## src/rtl/image_ram_arbiter_if.sv

```systemverilog
// -----------------------------------------------------------------------------
// image_ram_arbiter_if
// Bundles the requester handshakes and the single-port RAM command/return bus
// of the image RAM arbiter.
//   slave  modport : arbiter side (consumes requests and RAM read data, drives
//                    grants, read returns and the registered RAM command)
//   master modport : requester / RAM side (drives requests and RAM read data)
// Signals:
//   vga_req/vga_addr                       VGA fetch request and read address
//   vga_gnt/vga_rvalid/vga_rdata           VGA grant pulse and read return
//   cpu_req/cpu_we/cpu_addr/cpu_wdata      CPU access request
//   cpu_gnt/cpu_rvalid/cpu_rdata           CPU grant pulse and read return
//   ram_addr/ram_we/ram_wd                 registered RAM command
//   ram_rd                                 synchronous RAM read data
// -----------------------------------------------------------------------------
interface image_ram_arbiter_if #(
   parameter int ADDR_W = 16,
   parameter int DATA_W = 32
);
   logic              vga_req;
   logic [ADDR_W-1:0] vga_addr;
   logic              vga_gnt;
   logic              vga_rvalid;
   logic [DATA_W-1:0] vga_rdata;
   logic              cpu_req;
   logic              cpu_we;
   logic [ADDR_W-1:0] cpu_addr;
   logic [DATA_W-1:0] cpu_wdata;
   logic              cpu_gnt;
   logic              cpu_rvalid;
   logic [DATA_W-1:0] cpu_rdata;
   logic [ADDR_W-1:0] ram_addr;
   logic              ram_we;
   logic [DATA_W-1:0] ram_wd;
   logic [DATA_W-1:0] ram_rd;

   modport slave (
      input  vga_req, vga_addr, cpu_req, cpu_we, cpu_addr, cpu_wdata, ram_rd,
      output vga_gnt, vga_rvalid, vga_rdata, cpu_gnt, cpu_rvalid, cpu_rdata,
             ram_addr, ram_we, ram_wd
   );

   modport master (
      output vga_req, vga_addr, cpu_req, cpu_we, cpu_addr, cpu_wdata, ram_rd,
      input  vga_gnt, vga_rvalid, vga_rdata, cpu_gnt, cpu_rvalid, cpu_rdata,
             ram_addr, ram_we, ram_wd
   );
endinterface

```

## src/rtl/image_ram_arbiter.sv

```systemverilog
// -----------------------------------------------------------------------------
// image_ram_arbiter
// Shares the single-port image RAM between the VGA pixel fetcher (priority)
// and the CPU load/store path. A run counter forces one CPU slot after
// MAX_VGA_RUN consecutive VGA grants while the CPU waits. The winning command
// is registered onto the RAM bus and a one-bit owner tag follows each read
// through the RAM latency so only the owner sees rvalid.
// Ports:
//   clk  system clock
//   rst  synchronous active-high reset
//   bus  image_ram_arbiter_if.slave (requests, grants, returns, RAM bus)
// -----------------------------------------------------------------------------
module image_ram_arbiter #(
   parameter int ADDR_W      = 16,
   parameter int DATA_W      = 32,
   parameter int MAX_VGA_RUN = 4
) (
   input  logic                  clk,
   input  logic                  rst,
   image_ram_arbiter_if.slave    bus
);

   typedef enum logic {
      VGA_PRI  = 1'b0,
      CPU_SLOT = 1'b1
   } state_t;

   localparam logic [3:0] RUN_MAX = 4'(MAX_VGA_RUN);

   state_t            state_q;
   logic [3:0]        run_q;
   logic [3:0]        run_d;
   logic              vga_win;
   logic              cpu_win;

   logic [ADDR_W-1:0] ram_addr_q;
   logic              ram_we_q;
   logic [DATA_W-1:0] ram_wd_q;

   // owner tag: 1 = CPU, 0 = VGA
   logic              tag_vld_p0;
   logic              tag_cpu_p0;
   logic              tag_vld_p1;
   logic              tag_cpu_p1;

   // Grant decision; nothing is granted while reset is held.
   always_comb begin
      vga_win = 1'b0;
      cpu_win = 1'b0;
      if (!rst) begin
         if (state_q == VGA_PRI) begin
            if (bus.vga_req)      vga_win = 1'b1;
            else if (bus.cpu_req) cpu_win = 1'b1;
         end else begin
            if (bus.cpu_req)      cpu_win = 1'b1;
            else if (bus.vga_req) vga_win = 1'b1;
         end
      end
   end

   // Run length only counts VGA grants that actually made the CPU wait.
   always_comb begin
      run_d = run_q;
      if (!bus.cpu_req || cpu_win) run_d = 4'd0;
      else if (vga_win)            run_d = run_q + 4'd1;
   end

   // Stage p0: registered RAM command and owner tag of the issued read
   // Stage p1: tag aligned with ram_rd
   always_ff @(posedge clk) begin
      if (rst) begin
         state_q    <= VGA_PRI;
         run_q      <= 4'd0;
         ram_addr_q <= '0;
         ram_we_q   <= 1'b0;
         ram_wd_q   <= '0;
         tag_vld_p0 <= 1'b0;
         tag_cpu_p0 <= 1'b0;
         tag_vld_p1 <= 1'b0;
         tag_cpu_p1 <= 1'b0;
      end else begin
         run_q <= run_d;
         case (state_q)
            VGA_PRI:  if (run_d == RUN_MAX) state_q <= CPU_SLOT;
            CPU_SLOT: state_q <= VGA_PRI;
            default:  state_q <= VGA_PRI;
         endcase

         ram_we_q <= cpu_win & bus.cpu_we;
         if (vga_win) begin
            ram_addr_q <= bus.vga_addr;
         end else if (cpu_win) begin
            ram_addr_q <= bus.cpu_addr;
            ram_wd_q   <= bus.cpu_wdata;
         end

         tag_vld_p0 <= vga_win | (cpu_win & ~bus.cpu_we);
         tag_cpu_p0 <= cpu_win;
         tag_vld_p1 <= tag_vld_p0;
         tag_cpu_p1 <= tag_cpu_p0;
      end
   end

   assign bus.vga_gnt    = vga_win;
   assign bus.cpu_gnt    = cpu_win;
   assign bus.ram_addr   = ram_addr_q;
   assign bus.ram_we     = ram_we_q;
   assign bus.ram_wd     = ram_wd_q;
   assign bus.vga_rvalid = tag_vld_p1 & ~tag_cpu_p1;
   assign bus.cpu_rvalid = tag_vld_p1 &  tag_cpu_p1;
   assign bus.vga_rdata  = bus.ram_rd;
   assign bus.cpu_rdata  = bus.ram_rd;

endmodule

```

## src/flat_wrapper.sv

```systemverilog
// flat-port wrapper written by rule: the top's interface ports become plain ports
module image_ram_arbiter_flat 
#(
   parameter int ADDR_W      = 16,
   parameter int DATA_W      = 32,
   parameter int MAX_VGA_RUN = 4
)
  (clk, rst, bus_vga_req, bus_vga_addr, bus_cpu_req, bus_cpu_we, bus_cpu_addr, bus_cpu_wdata, bus_ram_rd, bus_vga_gnt, bus_vga_rvalid, bus_vga_rdata, bus_cpu_gnt, bus_cpu_rvalid, bus_cpu_rdata, bus_ram_addr, bus_ram_we, bus_ram_wd);
  image_ram_arbiter_if #(.ADDR_W(ADDR_W), .DATA_W(DATA_W)) bus_i ();
  input  logic clk;
  input  logic rst;
  input wire logic [$bits(bus_i.vga_req)-1:0] bus_vga_req;
  input wire logic [$bits(bus_i.vga_addr)-1:0] bus_vga_addr;
  input wire logic [$bits(bus_i.cpu_req)-1:0] bus_cpu_req;
  input wire logic [$bits(bus_i.cpu_we)-1:0] bus_cpu_we;
  input wire logic [$bits(bus_i.cpu_addr)-1:0] bus_cpu_addr;
  input wire logic [$bits(bus_i.cpu_wdata)-1:0] bus_cpu_wdata;
  input wire logic [$bits(bus_i.ram_rd)-1:0] bus_ram_rd;
  output wire logic [$bits(bus_i.vga_gnt)-1:0] bus_vga_gnt;
  output wire logic [$bits(bus_i.vga_rvalid)-1:0] bus_vga_rvalid;
  output wire logic [$bits(bus_i.vga_rdata)-1:0] bus_vga_rdata;
  output wire logic [$bits(bus_i.cpu_gnt)-1:0] bus_cpu_gnt;
  output wire logic [$bits(bus_i.cpu_rvalid)-1:0] bus_cpu_rvalid;
  output wire logic [$bits(bus_i.cpu_rdata)-1:0] bus_cpu_rdata;
  output wire logic [$bits(bus_i.ram_addr)-1:0] bus_ram_addr;
  output wire logic [$bits(bus_i.ram_we)-1:0] bus_ram_we;
  output wire logic [$bits(bus_i.ram_wd)-1:0] bus_ram_wd;
  assign bus_i.vga_req = bus_vga_req;
  assign bus_i.vga_addr = bus_vga_addr;
  assign bus_i.cpu_req = bus_cpu_req;
  assign bus_i.cpu_we = bus_cpu_we;
  assign bus_i.cpu_addr = bus_cpu_addr;
  assign bus_i.cpu_wdata = bus_cpu_wdata;
  assign bus_i.ram_rd = bus_ram_rd;
  assign bus_vga_gnt = bus_i.vga_gnt;
  assign bus_vga_rvalid = bus_i.vga_rvalid;
  assign bus_vga_rdata = bus_i.vga_rdata;
  assign bus_cpu_gnt = bus_i.cpu_gnt;
  assign bus_cpu_rvalid = bus_i.cpu_rvalid;
  assign bus_cpu_rdata = bus_i.cpu_rdata;
  assign bus_ram_addr = bus_i.ram_addr;
  assign bus_ram_we = bus_i.ram_we;
  assign bus_ram_wd = bus_i.ram_wd;
  image_ram_arbiter #(.ADDR_W(ADDR_W), .DATA_W(DATA_W), .MAX_VGA_RUN(MAX_VGA_RUN)) u_core (.clk(clk), .rst(rst), .bus(bus_i));
endmodule
```

## config.mk

```make
export PLATFORM = ihp-sg13g2
export DESIGN_NAME = image_ram_arbiter_flat
export DESIGN_NICKNAME = d
export VERILOG_FILES = /design/src/rtl/image_ram_arbiter_if.sv /design/src/rtl/image_ram_arbiter.sv /design/src/flat_wrapper.sv
export SDC_FILE = /design/constraint.sdc
export NUM_CORES = 1
export LEC_CHECK = 0
export ABC_AREA = 0
export BUFFER_PORTS_ARGS = -buffer_cell sg13g2_buf_2
export CORE_MARGIN = 22
export CORE_UTILIZATION = 46
export CTS_CLUSTER_SIZE = 4
export DETAILED_ROUTE_END_ITERATION = 16
export GPL_TIMING_DRIVEN = 0
export PLACE_DENSITY = 0.89
export SYNTH_ARGS = -nofsm -noshare
export SYNTH_HDL_FRONTEND = slang
export SYNTH_SLANG_ARGS = --single-unit
```

## constraint.sdc

```tcl
create_clock -name clk -period 1.4 [get_ports clk]
set_clock_uncertainty 0.2 [all_clocks]
set_input_delay 0.14 -clock clk [delete_from_list [all_inputs] [get_ports clk]]
set_output_delay 0.14 -clock clk [all_outputs]
set_load 0.005 [all_outputs]
```

==> results_dict.tcl, run 1 <==
set metrics [dict create \
    synth_area_per_cell_um2 17.7 \
    place_congestion 0.598 \
    dieHeight_um 157 \
    cp_max_fo 8 \
    route.antenna.remaining_nets 0 \
    timing.final.crit_period_ns 1.33 \
    antenna_found_initial 0 \
    diodes 0 \
    synthMuxAreaShare_pct 10.5 \
    status "finished, violations left" \
    cts_made_buffers 17 \
    crit_arrival_ns 0.99 \
    std_cell_rows 29 \
    fin_nets 782 \
    yosys.area.top_type_share_pct 48.6 \
    clock_latency_ns 0.33 \
    p_int_uw 3620 \
    synth_xor_area_share_pct 0 \
    synthDistinctLibCells 29 \
    whs_path_depth 5 \
    drv_fanout 1 \
    violations "max-fanout violations" \
    hp-start "rst" \
    ys.flop_type "dfrbpq_1" \
    cts_tree "built" \
    cp-startpoint "rst" \
    htree_levels 4 \
    tightest_slew_ns 0.244 \
    yosysWarningCount 1 \
    synthSimpleGateAreaFrac_pct 21.5 \
    nWellTaps 0 \
    vias 3457 \
    rsz0062_at_grt "false" \
    period_share_pct 94.7 \
    synth_common_cells "buf_1 (73), dfrbpq_1 (58), nor2b_1 (35), mux2_1 (34)" \
    synth-compound-area-share_pct 5.21 \
    initial_utilization_pct 47.5 \
    viasPerCell 5.05 \
    power.leakage_uw 0.267 \
    rr_worst_depth 6 \
    drc 0 \
    clkTransAtPathRegs_ns 0.03 \
    grt_util_metal4_pct 0.607 \
    synth_area_leaders "dfrbpq_1 (49%), mux2_1 (11%), buf_1 (9.1%)" \
    wl_mm 20.1 \
    reg2reg_setup_slack_ns 0.09 \
    first_pass_iters 4 \
    grt_use_metal2_pct 30.1 \
    fp.dieW_um 157 \
    hold_class "in -> reg" \
    hold_viol_final 0 \
    pre_cts_ws_ns -0.189 \
    grt.overflow.total 0 \
    drive_above_1_share_pct 32.4 \
    die_area_mm2 0.0246 \
    slew_headroom_pct 90.3 \
    power_switching_uw 761 \
    synth-seq-cells 58 \
    crit_required_ns 1.06 \
    grt_first_pass_wirelength_mm 28.6 \
    synth_comb_area_leader "simple AND/OR/NAND/NOR gates" \
    power_frac_seq_pct 54.5 \
    max-clock-path-buffers 2 \
    startpoint_type "input port" \
    grt_pass1_vias 3614 \
    area_growth_pct 65.4 \
    drv_cap 0 \
    pwr-share-clk_pct 31.1 \
    netlist_instances 331 \
    drv_slew 0 \
    peakVddDrop_uv 8120 \
    worstSetupPathType "in -> out" \
    synth.most_common_cell "buf_1" \
    final-setup-viol-count 0 \
    p_per_area_mw_per_mm2 453 \
    grt_start_max_net_pins 17 \
    max_clock_freq_mhz 754 \
    hold_ws_ns 0.0255 \
    numClockSinks 58 \
    critPathCaptureType "output pin" \
    dpl.hpwl_mm 13.8 \
    ys_seq_area_share_pct 48.6 \
    finalWorstSetupSlack_ns 0.0738 \
    routedWlPerCell_um 29.3 \
    pwr-share-comb_pct 14.4 \
    track_usage_pct 10.9 \
    design.portCount 218 \
    r2r-start "u_core.state_q" \
    fin_setup_tns_ns 0 \
    drtIter0Drc 215 \
    syn_area_mm2 0.00585 \
    busiest_layer "Metal2" \
    synth_top_area_cell "dfrbpq_1" \
    switching_share_pct 17.4 \
    grt_use_metal3_pct 15.0 \
    core_mm2 0.0123 \
    port_buffers 185 \
    clock-root-buffer "buf_4" \
]
through the flow:
step / instance area, um2 / std cells / util, % / total power [uW]
5_1_grt: 9670 / 685 / 78.6 / 4520
3_3_place_gp: 7940 / 573 / 64.5 / 2870
3_5_place_dp: 8070 / 591 / 65.6 / 2890
6_report: 9670 / 685 / 78.6 / 4380
2_1_floorplan: 6260 / 388 / - / 2630
4_1_cts: 9650 / 685 / 78.4 / 4390
per-layer routing:
| layer | vias to the layer above | routed length [um] |
|---|---|---|
| Metal3 | 135 | 7820 |
| Metal1 | 1747 | - |
| Metal4 | 2 | 963 |
| Metal2 | 1573 | 11300 |
| Metal5 | - | 7 |
critical path, stage by stage:
cell	delay [ns]
buf_2	0.06
buf_4	0.07
buf_2	0.11
nor2b_2	0.06
buf_4	0.12
buf_2	0.09
buf_4	0.12
nand2_1	0.08
inv_1	0.04
buf_2	0.08
kinds of logic (layout without fill, tap and decap cells):
family | count (synthesis) | after routing
simple gates | 123 | 123
buf+inv | 92 | 389
other cells | 1 | 58
mux | 34 | 34
compound gates | 23 | 23
flops | 58 | 58
flip-flops by register name (all words and copies together) (netlist names):
name	cells
u_core.tag_cpu_p0	1
u_core.tag_cpu_p1	1
u_core.state_q	1
u_core.run_q	4
u_core.bus.ram_wd	32
u_core.bus.ram_addr	16
u_core.tag_vld_p0	1
u_core.tag_vld_p1	1
u_core.bus.ram_we	1
what timing repair did:
item / CTS / global route
endpoints found under the setup margin: 1 / 3
endpoints found under the hold margin: 55 / 0
setup buffers: 1 / 0
hold buffers: 70 / 0
gates cloned: 0 / 0
resized for setup: 3 / 5
final cells by class:
cell class / count / area, um2
timing repair buffer: 274 / 2980
clock inverter: 6 / 32.7
multi-input combinational: 180 / 2180
fill: 447 / 2640
sequential: 58 / 2840
tie: 58 / 421
buffer: 84 / 778
inverter: 8 / 43.5
clock buffer: 17 / 392
path summary, 6_finish.rpt:
kind | end
hold / removal | u_core.bus.ram_addr[15]
setup reg to reg | u_core.bus.ram_wd[23]
hold reg to reg | u_core.tag_cpu_p1
setup / recovery | bus_vga_gnt
cell usage in the layout, fill, tap and decap left out, drive strengths merged, types with 16 or more instances in the layout:
master       Yosys  layout
buf             84     305
dlygate4sd3      0      69
dfrbpq          58      58
tiehi            1      58
nor2b           36      36
mux2            34      34
nand2b          21      21
and2            19      19
a221oi          17      17
or3             17      17
and3            16      16
power groups by stage:
stage / Combinational, uW / Clock [uW] / Sequential [uW]
after floorplan: 229 / 0 / 2400
after CTS: 612 / 1390 / 2380
after detailed placement: 486 / 0 / 2410
final: 630 / 1360 / 2390
after global placement: 465 / 0 / 2400
after global routing: 675 / 1450 / 2390
No activity file was read; power rests on OpenSTA's default activity.
==> run 2, diff against run 1 <==
CORE_UTILIZATION = 30   (was 46)
PLACE_DENSITY = 0.64   (was 0.89)
SETUP_SLACK_MARGIN = 0.1   (was unset)
==> results_dict.tcl, run 2 (same netlist as run 1, synthesis figures left out) <==
set metrics [dict create \
    status "finished, violations left" \
    violations "max-fanout violations" \
    area_growth_pct 72.9 \
    dpl.hpwl_mm 14.4 \
    cts_tree "built" \
    cts_made_buffers 17 \
    power_frac_seq_pct 44.5 \
    rsz0062_at_grt "true" \
    grt_start_max_net_pins 17 \
    dieHeight_um 184 \
    viasPerCell 4.65 \
    numClockSinks 58 \
    fill_cells 1048 \
    max-clock-path-buffers 2 \
    fin_nets 784 \
    path_cells "buf_2 > buf_4 > buf_4 > nor2b_2 > buf_4 > buf_2 > buf_8 > nand2_2 > inv_1 > buf_2" \
    worstSetupPathType "in -> out" \
    drv_fanout 1 \
    clock-root-buffer "buf_8" \
    period_share_pct 88.3 \
    crit_arrival_ns 0.90 \
    fin_total_pwr_uw 5360 \
    die_area_mm2 0.0337 \
    final_common_cell "buf_2" \
    pwr-share-comb_pct 11.6 \
    port_buffers 185 \
    power.leakage_uw 0.646 \
    clkTransAtPathRegs_ns 0.03 \
    core_mm2 0.0189 \
    switching_share_pct 16.5 \
    hold_ws_ns 0.0160 \
    slew_headroom_pct 92.0 \
    nWellTaps 0 \
    drv_slew 0 \
    startpoint_type "input port" \
    first_pass_iters 4 \
    pwr-share-clk_pct 43.9 \
    cpMaxStageDelayCell "buf_4" \
    final-setup-viol-count 0 \
    seq_area_mm2 0.00284 \
    drive_above_1_share_pct 33.9 \
    htree_levels 4 \
    wl_mm 18.5 \
    timing.final.crit_period_ns 1.24 \
    routedWlPerCell_um 27.0 \
    route.antenna.remaining_nets 0 \
    fin_setup_tns_ns 0 \
    critical_path.max_stage_delay_ns 0.11 \
    std_cell_rows 36 \
    clock_latency_ns 0.29 \
    tightest_slew_ns 0.201 \
    layout_common_cells "buf_2 (195), buf_1 (83), dlygate4sd3_1 (68), tiehi (58), dfrbpq_1 (57)" \
    antenna_found_initial 0 \
    peakVddDrop_uv 22300 \
    crit_required_ns 1.06 \
    max_clock_freq_mhz 809 \
    place_congestion 0.560 \
    hold_viol_final 0 \
    diodes 0 \
    drc 0 \
    critPathCaptureType "output pin" \
    design.portCount 218 \
    p_per_area_mw_per_mm2 530 \
    grt_pass1_vias 3477 \
    fp.dieW_um 184 \
    hold_class "in -> reg" \
    multi_input_area_mm2 0.00218 \
    p_int_uw 4480 \
    drv_cap 0 \
    largest_reg_flops 32 \
    grt_first_pass_wirelength_mm 27.2 \
    cp_max_fo 8 \
    power_switching_uw 886 \
    vias 3196 \
    track_usage_pct 7.40 \
    drtIter0Drc 129 \
    grt.overflow.total 0 \
    initial_utilization_pct 30.9 \
]
## run 2: what timing repair did
| action | CTS | global route |
|---|---|---|
| endpoints found under the setup margin | 26 | 40 |
| hold buffers | 68 | 0 |
| gates resized for setup | 7 | 11 |
| setup buffers | 2 | 3 |
| pin swaps | 0 | 1 |
| endpoints found under the hold margin | 54 | 0 |
## run 2: power groups by stage
stage / clock network (uW) / logic [uW] / registers (uW)
global placement: 0 / 475 / 2400
finish: 2350 / 623 / 2390
CTS: 2400 / 612 / 2390
global route: 2480 / 677 / 2390
floorplan: 0 / 229 / 2400
detailed placement: 0 / 490 / 2410
## run 2: cell type report
class	count	share of cell area, %
multi-input combinational	180	21.6
sequential	58	28.1
clock inverter	6	0.323
clock buffer	17	7.41
timing repair buffer	276	30.3
buffer	84	7.71
tie	58	4.16
inverter	8	0.431
## run 2: worst max-delay path: cells and delay by family
family / cells / cell delay [ns]
buffers and inverters: 8 / 0.65
AND/OR/NAND/NOR: 2 / 0.10
## run 2: metal layers
metal,up-vias,wire (um),GRT usage (%)
Metal1,1745,-,-
Metal2,1414,11400,20.2
Metal3,37,6990,10.5
Metal4,0,137,0
Metal5,-,0,0
## run 2: final timing paths
kind                                        start                     to  slack (ns)  cells after the start
worst min register to register  u_core.tag_vld_p0      u_core.tag_vld_p1        0.06                      1
worst min-delay path                  bus_vga_req        u_core.run_q[0]        0.02                      4
worst max-delay path                          rst            bus_vga_gnt        0.16                     10
worst max register to register     u_core.state_q  u_core.bus.ram_wd[13]        0.17                      7
## run 2: metrics by stage
step           utilization (%)  setup WS (ns)  cell area (um2)  cells
5_1_grt                   53.4         0.0942            10100    687
3_3_place_gp              41.9          0.163             7940    573
3_5_place_dp              42.6         -0.261             8070    591
4_1_cts                   52.8         0.0314            10000    684
2_1_floorplan                -          0.371             6260    388
6_report                  53.4          0.164            10100    687
==> run 3, diff against run 2 <==
HOLD_SLACK_MARGIN = 0.06   (was unset)
==> results_dict.tcl, run 3 (same netlist as run 1, synthesis figures left out) <==
set metrics [dict create \
    grt_first_pass_wirelength_mm 27.1 \
    pwr-share-clk_pct 43.8 \
    die_area_mm2 0.0337 \
    p_int_uw 4480 \
    clock-root-buffer "buf_8" \
    clkTransAtPathRegs_ns 0.03 \
    fin_nets 785 \
    final-setup-viol-count 0 \
    rr_endpoint "u_core.bus.ram_wd[19]" \
    nWellTaps 0 \
    largest_reg_flops 32 \
    fp.dieW_um 184 \
    max_clock_freq_mhz 809 \
    max-clock-path-buffers 2 \
    drive_above_1_share_pct 33.9 \
    track_usage_pct 7.37 \
    initial_utilization_pct 30.9 \
    port_buffers 185 \
    drv_slew 0 \
    first_pass_iters 4 \
    grt_pass1_vias 3474 \
    rr_worst_depth 7 \
    period_share_pct 88.3 \
    reg2reg_setup_slack_ns 0.17 \
    fin_cells 688 \
    drc 0 \
    hp-start "u_core.tag_cpu_p0" \
    r2r-start "u_core.state_q" \
    violations "max-fanout violations" \
    core_mm2 0.0189 \
    viasPerCell 4.67 \
    critical_path.max_stage_delay_ns 0.11 \
    route.antenna.remaining_nets 0 \
    power.leakage_uw 0.645 \
    tightest_slew_ns 0.212 \
    placed_cells 591 \
    critPathCaptureType "output pin" \
    grt_start_max_net_pins 17 \
    final_common_cell "buf_2" \
    switching_share_pct 16.5 \
    timing.final.crit_period_ns 1.24 \
    whs_path_depth 1 \
    slew_headroom_pct 91.5 \
    peakVddDrop_uv 23200 \
    dieHeight_um 184 \
    cp_max_fo 8 \
    fill_cells 1047 \
    drtIter0Drc 117 \
    fin_total_pwr_uw 5360 \
    drv_cap 0 \
    startpoint_type "input port" \
    dpl.hpwl_mm 14.4 \
    diodes 0 \
    worstSetupPathType "in -> out" \
    area_growth_pct 73.2 \
    cpMaxStageDelayCell "buf_4" \
    hold_class "reg -> reg" \
    wl_mm 18.5 \
    hold_viol_final 0 \
    drv_fanout 1 \
    final_util_pct 53.5 \
    htree_levels 4 \
    antenna_found_initial 0 \
    vias 3212 \
    design.portCount 218 \
    p_per_area_mw_per_mm2 529 \
    pwr-share-comb_pct 11.7 \
    numClockSinks 58 \
    min_to "u_core.tag_cpu_p1" \
    power_switching_uw 884 \
    power_frac_seq_pct 44.5 \
    path_cells "buf_2 > buf_4 > buf_4 > nor2b_2 > buf_4 > buf_2 > buf_8 > nand2_2 > inv_1 > buf_2" \
    status "finished, violations left" \
    cts_tree "built" \
    crit_required_ns 1.06 \
    layout_common_cells "buf_2 (195), buf_1 (83), dlygate4sd3_1 (69), tiehi (58), dfrbpq_1 (57)" \
    cts_made_buffers 17 \
    rsz0062_at_grt "true" \
    crit_arrival_ns 0.90 \
    grt.overflow.total 0 \
    place_congestion 0.560 \
    clock_latency_ns 0.29 \
    std_cell_rows 36 \
    routedWlPerCell_um 26.9 \
]
## run 3: worst max-delay path, delay by kind of cell
kind | cells | cell delay [ns]
buffers and inverters | 8 | 0.65
AND/OR/NAND/NOR | 2 | 0.10
## run 3: routing by layer
metal / wire length, um / up-vias / GRT usage [%] / part of all wire (%)
Metal1: - / 1748 / - / -
Metal2: 11300 / 1416 / 20.1 / 61
Metal3: 6980 / 48 / 10.5 / 38
Metal4: 166 / 0 / 0 / 0.90
Metal5: 0 / - / 0 / 0
## run 3: what timing repair did
item	in CTS	in global routing
pin swaps	0	1
gates resized for setup	7	11
endpoints found under the hold margin	56	0
hold buffers	69	0
endpoints found under the setup margin	26	40
setup buffers	2	3
## run 3: layout make-up
type	count	area (um2)	share of cell area [%]
buffer	84	780	7.70
sequential	58	2840	28.1
inverter	8	43.5	0.430
clock inverter	6	32.7	0.322
tie	58	421	4.16
timing repair buffer	277	3080	30.4
multi-input combinational	180	2180	21.5
clock buffer	17	749	7.40
## run 3: power groups by stage
stage               combinational, uW  sequential (uW)  clock (uW)
floorplan                         229             2400           0
global placement                  475             2400           0
detailed placement                490             2410           0
CTS                               614             2390        2400
global route                      679             2390        2480
finish                            625             2390        2350
## run 3: how the worst max path moves through the flow
stage	start	to	cells after the start
3_5_place_dp	rst	u_core.bus.ram_wd[19]	9
5_1_grt	rst	bus_vga_gnt	10
6_report	rst	bus_vga_gnt	10
2_1_floorplan	u_core.state_q	u_core.bus.ram_wd[10]	5
3_3_place_gp	rst	u_core.bus.ram_wd[27]	6
4_1_cts	u_core.state_q	bus_vga_gnt	6
## run 3: stage by stage
step	instance area (um2)	hold slack (ns)	TNS, ns	worst slack [ns]
CTS	10000	0.0601	0	0.0314
global placement	7940	0.0509	0	0.163
detailed placement	8070	0.0502	-6.79	-0.261
finish	10100	0.0612	0	0.164
floorplan	6260	0.0210	0	0.371
global route	10100	0.0630	0	0.0920
